$ cat src/rtl/exe2mem_pipe_buf.sv
// -----------------------------------------------------------------------------
// exe2mem_pipe_buf
//
// Elastic EXE->MEM pipeline buffer. A DEPTH-entry circular FIFO carries the
// six EXE->MEM payload fields with a valid/ready handshake on each side and a
// pipeline flush. MEM back-pressure reaches EXE only through in_ready_o. That
// signal is decoded from the registered occupancy, so there is no combinational
// path from out_ready_i to in_ready_o. There is also no in->out bypass.
//
// Ports
//   clk             core clock, rising-edge
//   rstn            asynchronous active-low reset
//   flush_i         drop every buffered entry and the same-cycle input
//   in_valid_i      EXE offers a payload
//   in_ready_o      buffer has room (registered occupancy < DEPTH)
//   in_*_i          EXE payload: exe_out, op3, rd, mem_ctrl, gpr_ctrl, csr_ctrl
//   out_valid_o     head entry is valid
//   out_ready_i     MEM consumes the head entry
//   out_*_o         head entry payload, forced to 0 while out_valid_o = 0
//   count_o         registered occupancy, 0..DEPTH
// -----------------------------------------------------------------------------
module exe2mem_pipe_buf #(
  parameter int DATA_WIDTH     = 32,
  parameter int RF_ADDR_WIDTH  = 5,
  parameter int MEM_CTRL_WIDTH = 4,
  parameter int GPR_CTRL_WIDTH = 3,
  parameter int CSR_CTRL_WIDTH = 2,
  parameter int DEPTH          = 2
) (
  input  logic                         clk,
  input  logic                         rstn,
  input  logic                         flush_i,
  // EXE side
  input  logic                         in_valid_i,
  output logic                         in_ready_o,
  input  logic [DATA_WIDTH-1:0]        in_exe_out_i,
  input  logic [DATA_WIDTH-1:0]        in_op3_i,
  input  logic [RF_ADDR_WIDTH-1:0]     in_rd_i,
  input  logic [MEM_CTRL_WIDTH-1:0]    in_mem_ctrl_i,
  input  logic [GPR_CTRL_WIDTH-1:0]    in_gpr_ctrl_i,
  input  logic [CSR_CTRL_WIDTH-1:0]    in_csr_ctrl_i,
  // MEM side
  output logic                         out_valid_o,
  input  logic                         out_ready_i,
  output logic [DATA_WIDTH-1:0]        out_exe_out_o,
  output logic [DATA_WIDTH-1:0]        out_op3_o,
  output logic [RF_ADDR_WIDTH-1:0]     out_rd_o,
  output logic [MEM_CTRL_WIDTH-1:0]    out_mem_ctrl_o,
  output logic [GPR_CTRL_WIDTH-1:0]    out_gpr_ctrl_o,
  output logic [CSR_CTRL_WIDTH-1:0]    out_csr_ctrl_o,
  // occupancy
  output logic [$clog2(DEPTH+1)-1:0]   count_o
);

  localparam int CNT_W = $clog2(DEPTH + 1);
  // A single-entry buffer still gets a 1-bit pointer that simply stays at 0.
  localparam int PTR_W = (DEPTH > 1) ? $clog2(DEPTH) : 1;
  // The read mux spans every pointer code. Codes at or above DEPTH are never
  // reached; they are padded so the index is always in range.
  localparam int SLOTS = 1 << PTR_W;
  localparam int PAY_W = 2 * DATA_WIDTH + RF_ADDR_WIDTH + MEM_CTRL_WIDTH
                       + GPR_CTRL_WIDTH + CSR_CTRL_WIDTH;

  localparam logic [PTR_W-1:0] LAST_PTR = PTR_W'(DEPTH - 1);
  localparam logic [CNT_W-1:0] FULL_CNT = CNT_W'(DEPTH);
  localparam logic [CNT_W-1:0] CNT_ONE  = CNT_W'(1);

  // ---------------------------------------------------------------------------
  // State
  // ---------------------------------------------------------------------------
  logic [CNT_W-1:0] count_reg;
  logic [CNT_W-1:0] count_next;
  logic [PTR_W-1:0] wr_ptr_reg;
  logic [PTR_W-1:0] wr_ptr_next;
  logic [PTR_W-1:0] rd_ptr_reg;
  logic [PTR_W-1:0] rd_ptr_next;

  logic             push;
  logic             pop;

  logic [PAY_W-1:0] in_payload;
  logic [PAY_W-1:0] head_payload;
  logic [PAY_W-1:0] out_payload;
  logic [PAY_W-1:0] slot [SLOTS];

  // Explicit wrap at DEPTH-1. Truncating the pointer bits would be wrong for
  // DEPTH = 3.
  function automatic logic [PTR_W-1:0] ptr_inc(input logic [PTR_W-1:0] ptr);
    if (ptr == LAST_PTR) begin
      return '0;
    end
    return ptr + PTR_W'(1);
  endfunction

  // ---------------------------------------------------------------------------
  // Handshake decode
  // ---------------------------------------------------------------------------
  // Ready comes only from registered occupancy. A pop in the same cycle does
  // not free a slot for the incoming payload, so a full buffer refuses input
  // even when MEM is draining it.
  assign in_ready_o  = (count_reg < FULL_CNT);
  assign out_valid_o = (count_reg != '0);

  // Flush overrides both sides. EXE may see in_ready_o = 1 in a flush cycle,
  // but its payload is still dropped.
  assign push = in_valid_i  & in_ready_o  & ~flush_i;
  assign pop  = out_valid_o & out_ready_i & ~flush_i;

  // ---------------------------------------------------------------------------
  // Next-state logic
  // ---------------------------------------------------------------------------
  always_comb begin
    count_next  = count_reg;
    wr_ptr_next = wr_ptr_reg;
    rd_ptr_next = rd_ptr_reg;

    if (flush_i) begin
      count_next  = '0;
      wr_ptr_next = '0;
      rd_ptr_next = '0;
    end else begin
      if (push) begin
        wr_ptr_next = ptr_inc(wr_ptr_reg);
      end
      if (pop) begin
        rd_ptr_next = ptr_inc(rd_ptr_reg);
      end
      unique case ({push, pop})
        2'b10:   count_next = count_reg + CNT_ONE;
        2'b01:   count_next = count_reg - CNT_ONE;
        default: count_next = count_reg;  // idle, or push and pop together
      endcase
    end
  end

  always_ff @(posedge clk or negedge rstn) begin
    if (!rstn) begin
      count_reg  <= '0;
      wr_ptr_reg <= '0;
      rd_ptr_reg <= '0;
    end else begin
      count_reg  <= count_next;
      wr_ptr_reg <= wr_ptr_next;
      rd_ptr_reg <= rd_ptr_next;
    end
  end

  // ---------------------------------------------------------------------------
  // Storage
  // ---------------------------------------------------------------------------
  assign in_payload = {in_exe_out_i, in_op3_i, in_rd_i,
                       in_mem_ctrl_i, in_gpr_ctrl_i, in_csr_ctrl_i};

  // Each entry is cleared by reset. A flush only rewinds the pointers and
  // leaves stale data behind, which the output mask hides.
  genvar gi;
  generate
    for (gi = 0; gi < SLOTS; gi++) begin : gen_slot
      if (gi < DEPTH) begin : gen_entry
        logic [PAY_W-1:0] entry_reg;

        always_ff @(posedge clk or negedge rstn) begin
          if (!rstn) begin
            entry_reg <= '0;
          end else if (push && (wr_ptr_reg == PTR_W'(gi))) begin
            entry_reg <= in_payload;
          end
        end

        assign slot[gi] = entry_reg;
      end else begin : gen_pad
        assign slot[gi] = '0;
      end
    end
  endgenerate

  // ---------------------------------------------------------------------------
  // Head read and output mask
  // ---------------------------------------------------------------------------
  assign head_payload = slot[rd_ptr_reg];

  // Outputs read as all-zero while the buffer is empty. MEM then never sees a
  // stale or flushed payload, even if it ignores out_valid_o.
  assign out_payload = out_valid_o ? head_payload : '0;

  assign {out_exe_out_o, out_op3_o, out_rd_o,
          out_mem_ctrl_o, out_gpr_ctrl_o, out_csr_ctrl_o} = out_payload;

  assign count_o = count_reg;

endmodule
$ cat config.mk
export PLATFORM = ihp-sg13g2
export DESIGN_NAME = exe2mem_pipe_buf
export DESIGN_NICKNAME = d
export VERILOG_FILES = /design/src/rtl/exe2mem_pipe_buf.sv
export SDC_FILE = /design/constraint.sdc
export NUM_CORES = 1
export LEC_CHECK = 0
export BUFFER_PORTS_ARGS = -buffer_cell sg13g2_buf_2
export CELL_PAD_IN_SITES_DETAIL_PLACEMENT = 1
export CELL_PAD_IN_SITES_GLOBAL_PLACEMENT = 2
export CORE_MARGIN = 25
export CORE_UTILIZATION = 42
export DETAILED_ROUTE_END_ITERATION = 12
export PLACE_DENSITY_LB_ADDON = 0.1
export SKIP_LAST_GASP = 1
export SLEW_MARGIN = 40
export SYNTH_ARGS = -nofsm -noshare
export SYNTH_HDL_FRONTEND = slang
export SYNTH_SLANG_ARGS = --single-unit
$ cat constraint.sdc
create_clock -name clk -period 2.1 [get_ports clk]
set_clock_uncertainty 0.1 [all_clocks]
set_input_delay 0.21 -clock clk [delete_from_list [all_inputs] [get_ports clk]]
set_output_delay 0.21 -clock clk [all_outputs]
set_load 0.02 [all_outputs]
==> flow_summary.toml, run 1 <==
[power]
power-per-cell-area_nw_per_um2 = 561.3
p_leak_uw = 0.9467
vdd.ir_drop.worst_mv = 5.621

[yosys]
syn_nets = 698
ys_top_cells_by_area = "dfrbpq_1, mux2_1, a21oi_1"
ys_ff_latch = 160
synth.top_cell.area_share_pct = 57.36
yosysWarnings = 1
netlist-cell-type-count = 19
synth_area_sq_um = 13670
syn_avg_cell_area_sq_um = 22.22
yosysSeqAreaShare_pct = 57.36
post-synth-top-area-cell = "dfrbpq_1"
synthesis.instances = 615

[outcome]
violations = "max-fanout violations"
outcome = "complete, but fails checks"

[worst_setup_path]
critPathSlowestCell = "dfrbpq_1"
criticalPathCategory = "flop to output pin"
worstSetupStartpoint = "rd_ptr_reg$_DFFE_PN0P_"
startpoint_type = "flop"
cp_max_fo = 8
reg2reg_from = "count_o[1]$_DFFE_PN0P_"
crit_chain = "buf_1 > buf_1 > buf_1 > nand2b_1 > a21oi_1 > buf_2"
critical-path-max-stage-delay_ns = 0.29
required_ns = 1.79
cp_data_arrival_time_ns = 1.50
crit_top_cell = "buf_1"
crit_path_end_kind = "output pin"

[grt]
grt-ovfl-total = 0
antenna_found_initial = 0
grt_max_degree = 17
grt_pass1_wl_mm = 46.43
grt_usage_pct = 7.738
grt_pass1_vias = 6452

[placed_design]
place.gp.congestion = 0.5192
hpwl_mm = 23.05
port_buffers = 164

[timing]
hold_ws_ns = 0.03727
relSlewSlack_pct = 88.12
tightest_slew_ns = 0.2978
finalSetupViolCount = 0
drv_fanout = 1
max_freq_ghz = 0.5536
finalSetupTns_ns = 0
rsz0062_at_grt = "false"
post-route-min-period_ns = 1.806
timing.final.crit_share_pct = 86.01
hold_viol_final = 0
maxSlewViolCount = 0

[min_path]
hold_path_class = "input pin to flop"
holdCritStartpoint = "out_ready_i"

[cells_and_area]
area_growth_pct = 31.37
antenna_cells = 0
final_nets = 1048
utilization_pct = 56.29
largest_reg_flops = 156
drive_gt1_share_pct = 25.65

[detailed_routing]
first_iter_violations = 198
dr.pass1.iters = 4
route.antenna.remaining_nets = 0
dr_wl_metal3_mm = 13.48
route.layer.metal2.wl_mm = 16.69
routedWlPerCell_um = 31.55
dr_wl_metal4_um = 208
via_count = 5543
drc = 0
totalWireLength_mm = 30.38
avgViaCountPerCell = 5.756

[clocking]
cts_num_sinks = 160
cts_made_buffers = 49
tritoncts = "built"
cts_root_buffer = "buf_8"
path_clk_slew_ns = 0.03
cts.path.max_buffers = 3
clkLatencyLatePin_ns = 0.36
htree_levels = 5

[floorplanning]
die_x_um = 230.4
floorplan.rows = 47
core_area_sq_um = 31890
initial_core_util_pct = 42.85
die_h_um = 230.4
dieArea_sq_um = 53080
n_tap_cell = 0
io-pin-count = 165

[job]
timing.max_cap.violations = 0
-- cells in the mapped netlist (all sizes together) --
cell and n:
a21oi 79, a22oi 1, buf 45, dfrbpq 160, inv 3, mux2 157
nand2 78, nand2b 80, nor2 4, nor2b 2, nor3 2, o21ai 2
xnor2 1, xor2 1
-- metal layers --
layer,global-route usage [%],up-vias,share of wire (%)
Metal4,0,0,0.68
Metal3,12.47,31,44
Metal2,19.19,2584,55
Metal5,0,-,0
Metal1,-,2928,-
-- metrics by stage --
stage / setup WS [ns] / area [sq um] / std cells / power (uW)
floorplan: 0.9607 / 13670 / 615 / 6306
global placement: 0.6394 / 15110 / 832 / 6696
detailed placement: 0.5459 / 15110 / 832 / 6765
CTS: 0.2222 / 17940 / 962 / 10150
global route: 0.1070 / 17950 / 963 / 10470
finish: 0.2937 / 17950 / 963 / 10080
-- worst paths after layout --
kind	to	slack (ns)	depth (start not counted)
setup / recovery	out_exe_out_o[1]	0.29	6
hold / removal	rd_ptr_reg$_DFFE_PN0P_	0.04	4
setup reg to reg	gen_slot[1].gen_entry.entry_reg[42]$_DFFE_PN0P_	0.58	5
hold reg to reg	gen_slot[1].gen_entry.entry_reg[13]$_DFFE_PN0P_	0.21	1
max in group asynchronous	gen_slot[1].gen_entry.entry_reg[26]$_DFFE_PN0P_	0.84	5
min in group asynchronous	gen_slot[1].gen_entry.entry_reg[52]$_DFFE_PN0P_	0.39	2
-- kinds of logic (layout without fill, tap and decap cells) --
family	count (synthesis)	in the layout	synth area share [%]
flops	160	160	57.36
buf+inv	48	396	5.828
compound gates	82	82	5.456
xor+xnor	2	2	0.2124
simple gates	166	166	10.08
mux	157	157	21.07
-- layout by cell type, fill, tap and decap left out, drive strengths merged, types with 2 or more instances in the layout --
cell type    netlist  routed
o21ai              2       2
mux2             157     157
nor2               4       4
buf               45     311
nor2b              2       2
inv                3       3
nor3               2       2
dlygate4sd3        0      82
nand2             78      78
dfrbpq           160     160
a21oi             79      79
nand2b            80      80
-- report_power, final --
part | switching, uW | internal, uW
Combinational | 569 | 792
Clock | 1000 | 2260
Sequential | 277 | 5180
Total | 1850 | 8230
-- timing repair --
item                       in CTS  in global routing
resized for setup               0                  0
hold endpoints to repair      160                  1
setup endpoints to repair       0                  0
setup buffers                   0                  0
hold buffers                   81                  1
-- area by class of cell --
cell class	instances	area, sq um
fill	1899	13940
clock buffer	49	1504
sequential	160	7838
timing repair buffer	344	3563
inverter	3	16.33
multi-input combinational	407	5031
-- worst max-delay path, delay by kind of cell (launching register included) --
| kind | cells | cell delay (ns) |
|---|---|---|
| simple gates | 1 | 0.11 |
| buf+inv | 4 | 0.66 |
| flops | 1 | 0.29 |
| compound gates | 1 | 0.07 |
Power figures use the tool's default switching activity.
==> run 2, diff against run 1 <==
Settings changed: ABC_AREA set to 1, CORE_UTILIZATION 42 to 38.
==> run 2 against run 1 <==
The flow still finishes with violations (max-fanout violations). Area after synthesis up 0.89%. Global-route usage fell by 0.43 points. Critical path depth is 1 higher. Wire length up 2.9%. Via count is 21% higher. Synthesized cell count grew 43%. Clock-buffer cell count did not move. First-iteration DRC count rose by 20%. Worst setup slack worse by 0.060 ns. Die area up 9.0%. Critical endpoint is now out_exe_out_o[21]. Largest power group unchanged.
==> flow_summary.toml, run 2 <==
[outcome]
outcome = "complete, but fails checks"
violations = "max-fanout violations"

[placed_design]
postPlaceCellArea_sq_um = 15360
port_buffers = 164
hpwl_mm = 24.26
place.gp.congestion = 0.5315

[detailed_routing]
totalWireLength_mm = 31.26
first_iter_violations = 237
via_count = 6702
dr.pass1.iters = 4
route.antenna.remaining_nets = 0
routedWlPerCell_um = 25.25
drc = 0
avgViaCountPerCell = 5.414

[timing]
max_freq_ghz = 0.5359
rsz0062_at_grt = "false"
relSlewSlack_pct = 90.15
drv_fanout = 1
timing.final.crit_share_pct = 88.86
post-route-min-period_ns = 1.866
hold_viol_final = 0
finalSetupTns_ns = 0
finalSetupViolCount = 0
maxSlewViolCount = 0
tightest_slew_ns = 0.2469

[clocking]
tritoncts = "built"
cts_root_buffer = "buf_8"
cts-resized-gates = 0
clkLatencyLatePin_ns = 0.37
cts_num_sinks = 160
cts_made_buffers = 49
cts.path.max_buffers = 3
path_clk_slew_ns = 0.03
htree_levels = 5

[yosys]
ys_top_cells_by_area = "dfrbpq_1, o21ai_1, nand2_1"
ys_top_cells_by_count = "o21ai_1, nand2_1, inv_1"
ys.flop_type = "dfrbpq_1"
post-synth-top-area-cell = "dfrbpq_1"
syn_nets = 962
synthMostInstantiatedCell = "o21ai_1"
yosysWarnings = 1
synth_area_sq_um = 13790
netlist-cell-type-count = 18
synthesis.instances = 879
syn_avg_cell_area_sq_um = 15.69
ys_ff_latch = 160
synth.top_cell.area_share_pct = 56.85
yosysSeqAreaShare_pct = 56.85

[power]
power-per-cell-area_nw_per_um2 = 737.7
p_leak_uw = 1.130
vdd.ir_drop.worst_mv = 11.09

[worst_setup_path]
rrSetupSlack_ns = 0.69
cp_max_fo = 8
cp_data_arrival_time_ns = 1.56
crit_end = "out_exe_out_o[21]"
worstSetupStartpoint = "count_o[1]$_DFFE_PN0P_"
reg2reg_from = "count_o[1]$_DFFE_PN0P_"
startpoint_type = "flop"
critPathSlowestCell = "dfrbpq_1"
critical-path-max-stage-delay_ns = 0.28
required_ns = 1.79
crit_top_cell = "buf_1"
r2r_cells = 6
crit_path_end_kind = "output pin"
crit_chain = "nor2_2 > inv_2 > buf_1 > buf_1 > o21ai_1 > a21oi_1 > buf_2"
r2r-end = "gen_slot[0].gen_entry.entry_reg[73]$_DFFE_PN0P_"
criticalPathCategory = "flop to output pin"

[grt]
grt_pass1_wl_mm = 49.51
grt_pass1_vias = 7549
grt_max_degree = 17
antenna_found_initial = 0
grt_usage_pct = 7.308
grt-ovfl-total = 0

[job]
timing.max_cap.violations = 0

[cells_and_area]
multi_input_area_sq_um = 4195
stdcell_area_sq_um = 18170
layout_common_cells = "o21ai_1, buf_2, nand2_1, inv_1, dfrbpq_1"
final_common_cell = "o21ai_1"
area_growth_pct = 31.81
seqCellArea_sq_um = 7838
drive_gt1_share_pct = 18.42
fillers = 2430
utilization_pct = 50.71
final_nets = 1323
largest_reg_flops = 156
antenna_cells = 0

[floorplanning]
initial_core_util_pct = 38.48
die_x_um = 240.5
core_area_sq_um = 35830
dieArea_sq_um = 57830
io-pin-count = 165
die_h_um = 240.5
floorplan.rows = 50
n_tap_cell = 0

[min_path]
hold_path_class = "input pin to flop"
==> run 2: cell count changes after synthesis, moves of 3 or more <==
cell / change
buf_1: +7
buf_16: -5
buf_2: -7
buf_4: +20
inv_1: +161
mux2_1: -139
mux2_2: -17
nand2_1: +87
nand2b_1: -79
nand3_1: +3
o21ai_1: +234
==> run 2: area by class of cell <==
class,instances,area share (%)
inverters,165,4.952
repair buffers,371,20.56
multi-input cells,493,23.08
flip-flops and latches,160,43.13
clock buffers,49,8.277
==> run 2: logic make-up (layout without fill, tap and decap cells) <==
group                  after synthesis  in the layout  share of synthesized area, %
muxes                                1              1                        0.1316
DFF                                160            160                         56.85
and+or+nand+nor                    177            177                         9.567
buffers and inverters              226            585                         12.73
AOI/OAI and AO/OA                  315            315                         20.73
==> run 2: through the flow <==
| stage | hold slack, ns | cells | total power [uW] | setup WS [ns] |
|---|---|---|---|---|
| after floorplan | 0.1666 | 879 | 8789 | 0.8812 |
| after global placement | 0.1767 | 1109 | 10090 | 0.6326 |
| after detailed placement | 0.1808 | 1109 | 10160 | 0.6077 |
| after CTS | 0.03866 | 1238 | 13570 | 0.1722 |
| after global routing | 0.06880 | 1238 | 14250 | 0.04589 |
| final | 0.05307 | 1238 | 13410 | 0.2339 |
==> run 2: worst max-delay path: cells and delay by family, from the launching register on <==
kind,cells,cell delay (ns)
flops,1,0.28
buf+inv,4,0.62
compound gates,2,0.19
simple gates,1,0.09
==> run 2: worst min-delay path by stage <==
stage	start	endpoint	slack [ns]	cells after the start
after floorplan	gen_slot[0].gen_entry.entry_reg[44]$_DFFE_PN0P_	gen_slot[0].gen_entry.entry_reg[44]$_DFFE_PN0P_	0.17	2
after global placement	gen_slot[0].gen_entry.entry_reg[63]$_DFFE_PN0P_	gen_slot[0].gen_entry.entry_reg[63]$_DFFE_PN0P_	0.18	2
after detailed placement	gen_slot[0].gen_entry.entry_reg[62]$_DFFE_PN0P_	gen_slot[0].gen_entry.entry_reg[62]$_DFFE_PN0P_	0.18	2
after CTS	out_ready_i	rd_ptr_reg$_DFFE_PN0P_	0.04	4
after global routing	out_ready_i	rd_ptr_reg$_DFFE_PN0P_	0.07	4
final	out_ready_i	rd_ptr_reg$_DFFE_PN0P_	0.05	4
==> run 2: per-layer routing <==
layer   GRT usage (%)  vias up  wire, um  part of all wire, %
Metal3          12.15       18     14400                   46
Metal2          17.63     3032     16790                   54
Metal5              0        -         0                    0
Metal1              -     3652         -                    -
Metal4              0        0        70                 0.22
==> run 2: power by group <==
part           internal [uW]  switching [uW]
sequential              6160             494
clock                   2260            1010
combinational           1330            2160
==> run 2: repair_timing <==
action                    in CTS  in global routing
hold endpoints to repair     161                  0
hold buffers                  80                  0
setup buffers                  0                  0
==> run 3, diff against run 2 <==
==> constraint.sdc (replaced) <==
create_clock -name clk -period 2.1 [get_ports clk]
set_clock_uncertainty 0.1 [all_clocks]
set_input_delay 0.42 -clock clk [delete_from_list [all_inputs] [get_ports clk]]
set_output_delay 0.42 -clock clk [all_outputs]
set_load 0.02 [all_outputs]
==> run 3 against run 2 <==
The run still ends with max-fanout violations unresolved. Wire length decreased by 1.7%. Flip-flop and latch count stayed put. Worst setup slack got worse by 0.060 ns. Clock power hardly changed. Largest cell class unchanged. Highest routed layer unchanged.
==> flow_summary.toml, run 3 (synthesized netlist as in run 2, its figures left out) <==
[cells_and_area]
largest_reg_flops = 156
final_nets = 1245
area_growth_pct = 22.98
final_common_cell = "o21ai_1"
drive_gt1_share_pct = 20.78
seqCellArea_sq_um = 7838
multi_input_area_sq_um = 4195
layout_common_cells = "o21ai_1, buf_2, nand2_1, inv_1, dfrbpq_1"
antenna_cells = 0
utilization_pct = 47.32
fillers = 2495

[timing]
finalSetupViolCount = 0
drv_fanout = 1
post-route-min-period_ns = 1.926
hold_viol_final = 0
hold_ws_ns = 0.1447
rsz0062_at_grt = "false"
timing.final.crit_share_pct = 91.72
relSlewSlack_pct = 87.93
max_freq_ghz = 0.5192
worst_slack_ns = 0.1738
tightest_slew_ns = 0.3027
maxSlewViolCount = 0
finalSetupTns_ns = 0

[clocking]
path_clk_slew_ns = 0.03
clkLatencyLatePin_ns = 0.37
cts_made_buffers = 49
post-cts-setup-buffers = 0
cts.path.max_buffers = 3
cts_num_sinks = 160
tritoncts = "built"
cts_root_buffer = "buf_8"
ctsHoldBuffers = 0
htree_levels = 5

[grt]
antenna_found_initial = 0
grt_pass1_vias = 7113
grt_usage_pct = 7.094
grt-ovfl-total = 0
grt_max_degree = 17
grt_pass1_wl_mm = 47.56

[floorplanning]
n_tap_cell = 0
initial_core_util_pct = 38.48
die_h_um = 240.5
core_area_sq_um = 35830
die_x_um = 240.5
floorplan.rows = 50
io-pin-count = 165
dieArea_sq_um = 57830

[detailed_routing]
totalWireLength_mm = 30.72
dr.pass1.iters = 4
first_iter_violations = 256
drc = 0
route.antenna.remaining_nets = 0
avgViaCountPerCell = 5.531
via_count = 6416
routedWlPerCell_um = 26.48

[worst_setup_path]
cp_max_fo = 8
startpoint_type = "flop"
required_ns = 1.58
rrSetupSlack_ns = 0.58
criticalPathCategory = "flop to output pin"
cp_data_arrival_time_ns = 1.41
crit_path_end_kind = "output pin"

[power]
p_leak_uw = 1.185
power.total_uw = 13350
power-per-cell-area_nw_per_um2 = 787.1
vdd.ir_drop.worst_mv = 7.660

[outcome]
outcome = "complete, but fails checks"
violations = "max-fanout violations"

[placed_design]
port_buffers = 164
place.gp.congestion = 0.5334
hpwl_mm = 24.53
dpl_worst_slack_ns = 0.3942

[min_path]
hold_path_class = "input pin to flop"

[job]
timing.max_cap.violations = 0
## run 3: changes by cell type in the layout (fill, tap and decap cells not counted)
cell	previous run	this run
buf_1	119	109
buf_2	171	177
buf_4	1	5
buf_8	33	35
dlygate4sd3_1	80	0
inv_1	164	163
inv_2	1	2
## run 3: metal layers
metal   GRT usage [%]  routed length (um)  vias up
Metal2          16.76               16170     2910
Metal5              0                   0        -
Metal1              -                   -     3487
Metal3          12.07               14450       19
Metal4              0                  95        0
## run 3: repair_timing
item                                    in CTS  in global routing
resized for setup                            0                  4
hold endpoints to repair                     0                  0
endpoints found under the setup margin       0                 34
## run 3: worst paths after layout
check | start | cells after the start | endpoint
worst max-delay path | count_o[0]$_DFFE_PN0P_ | 7 | out_op3_o[6]
worst min-delay path | in_exe_out_i[1] | 3 | gen_slot[1].gen_entry.entry_reg[47]$_DFFE_PN0P_
worst max register to register | count_o[1]$_DFFE_PN0P_ | 6 | gen_slot[0].gen_entry.entry_reg[54]$_DFFE_PN0P_
worst min register to register | gen_slot[0].gen_entry.entry_reg[72]$_DFFE_PN0P_ | 2 | gen_slot[0].gen_entry.entry_reg[72]$_DFFE_PN0P_
max in group asynchronous | rstn | 4 | gen_slot[1].gen_entry.entry_reg[8]$_DFFE_PN0P_
min in group asynchronous | rstn | 2 | gen_slot[1].gen_entry.entry_reg[60]$_DFFE_PN0P_
## run 3: per-stage QoR
stage | instance area (sq um) | instances
detailed placement | 15440 | 1111
global route | 16960 | 1160
floorplan | 13790 | 879
finish | 16960 | 1160
CTS | 16950 | 1160
global placement | 15440 | 1111
## run 3: report_power, final
group / internal (uW) / total (uW) / switching [uW]
logic: 1280 / 3430 / 2150
registers: 6160 / 6650 / 491
clock network: 2260 / 3270 / 1010
## run 3: final cells by class
type	count	area share [%]
inverter	165	5.318
clock buffer	49	8.871
timing repair buffer	293	14.84
multi-input combinational	493	24.74
sequential	160	46.23
## run 3: critical path: stages, from the launching register on
cell and delay, ns:
dfrbpq_1 0.22, nor2_2 0.06, inv_2 0.08, buf_1 0.20, buf_1 0.18, o21ai_1 0.07
a21oi_1 0.09, buf_2 0.13
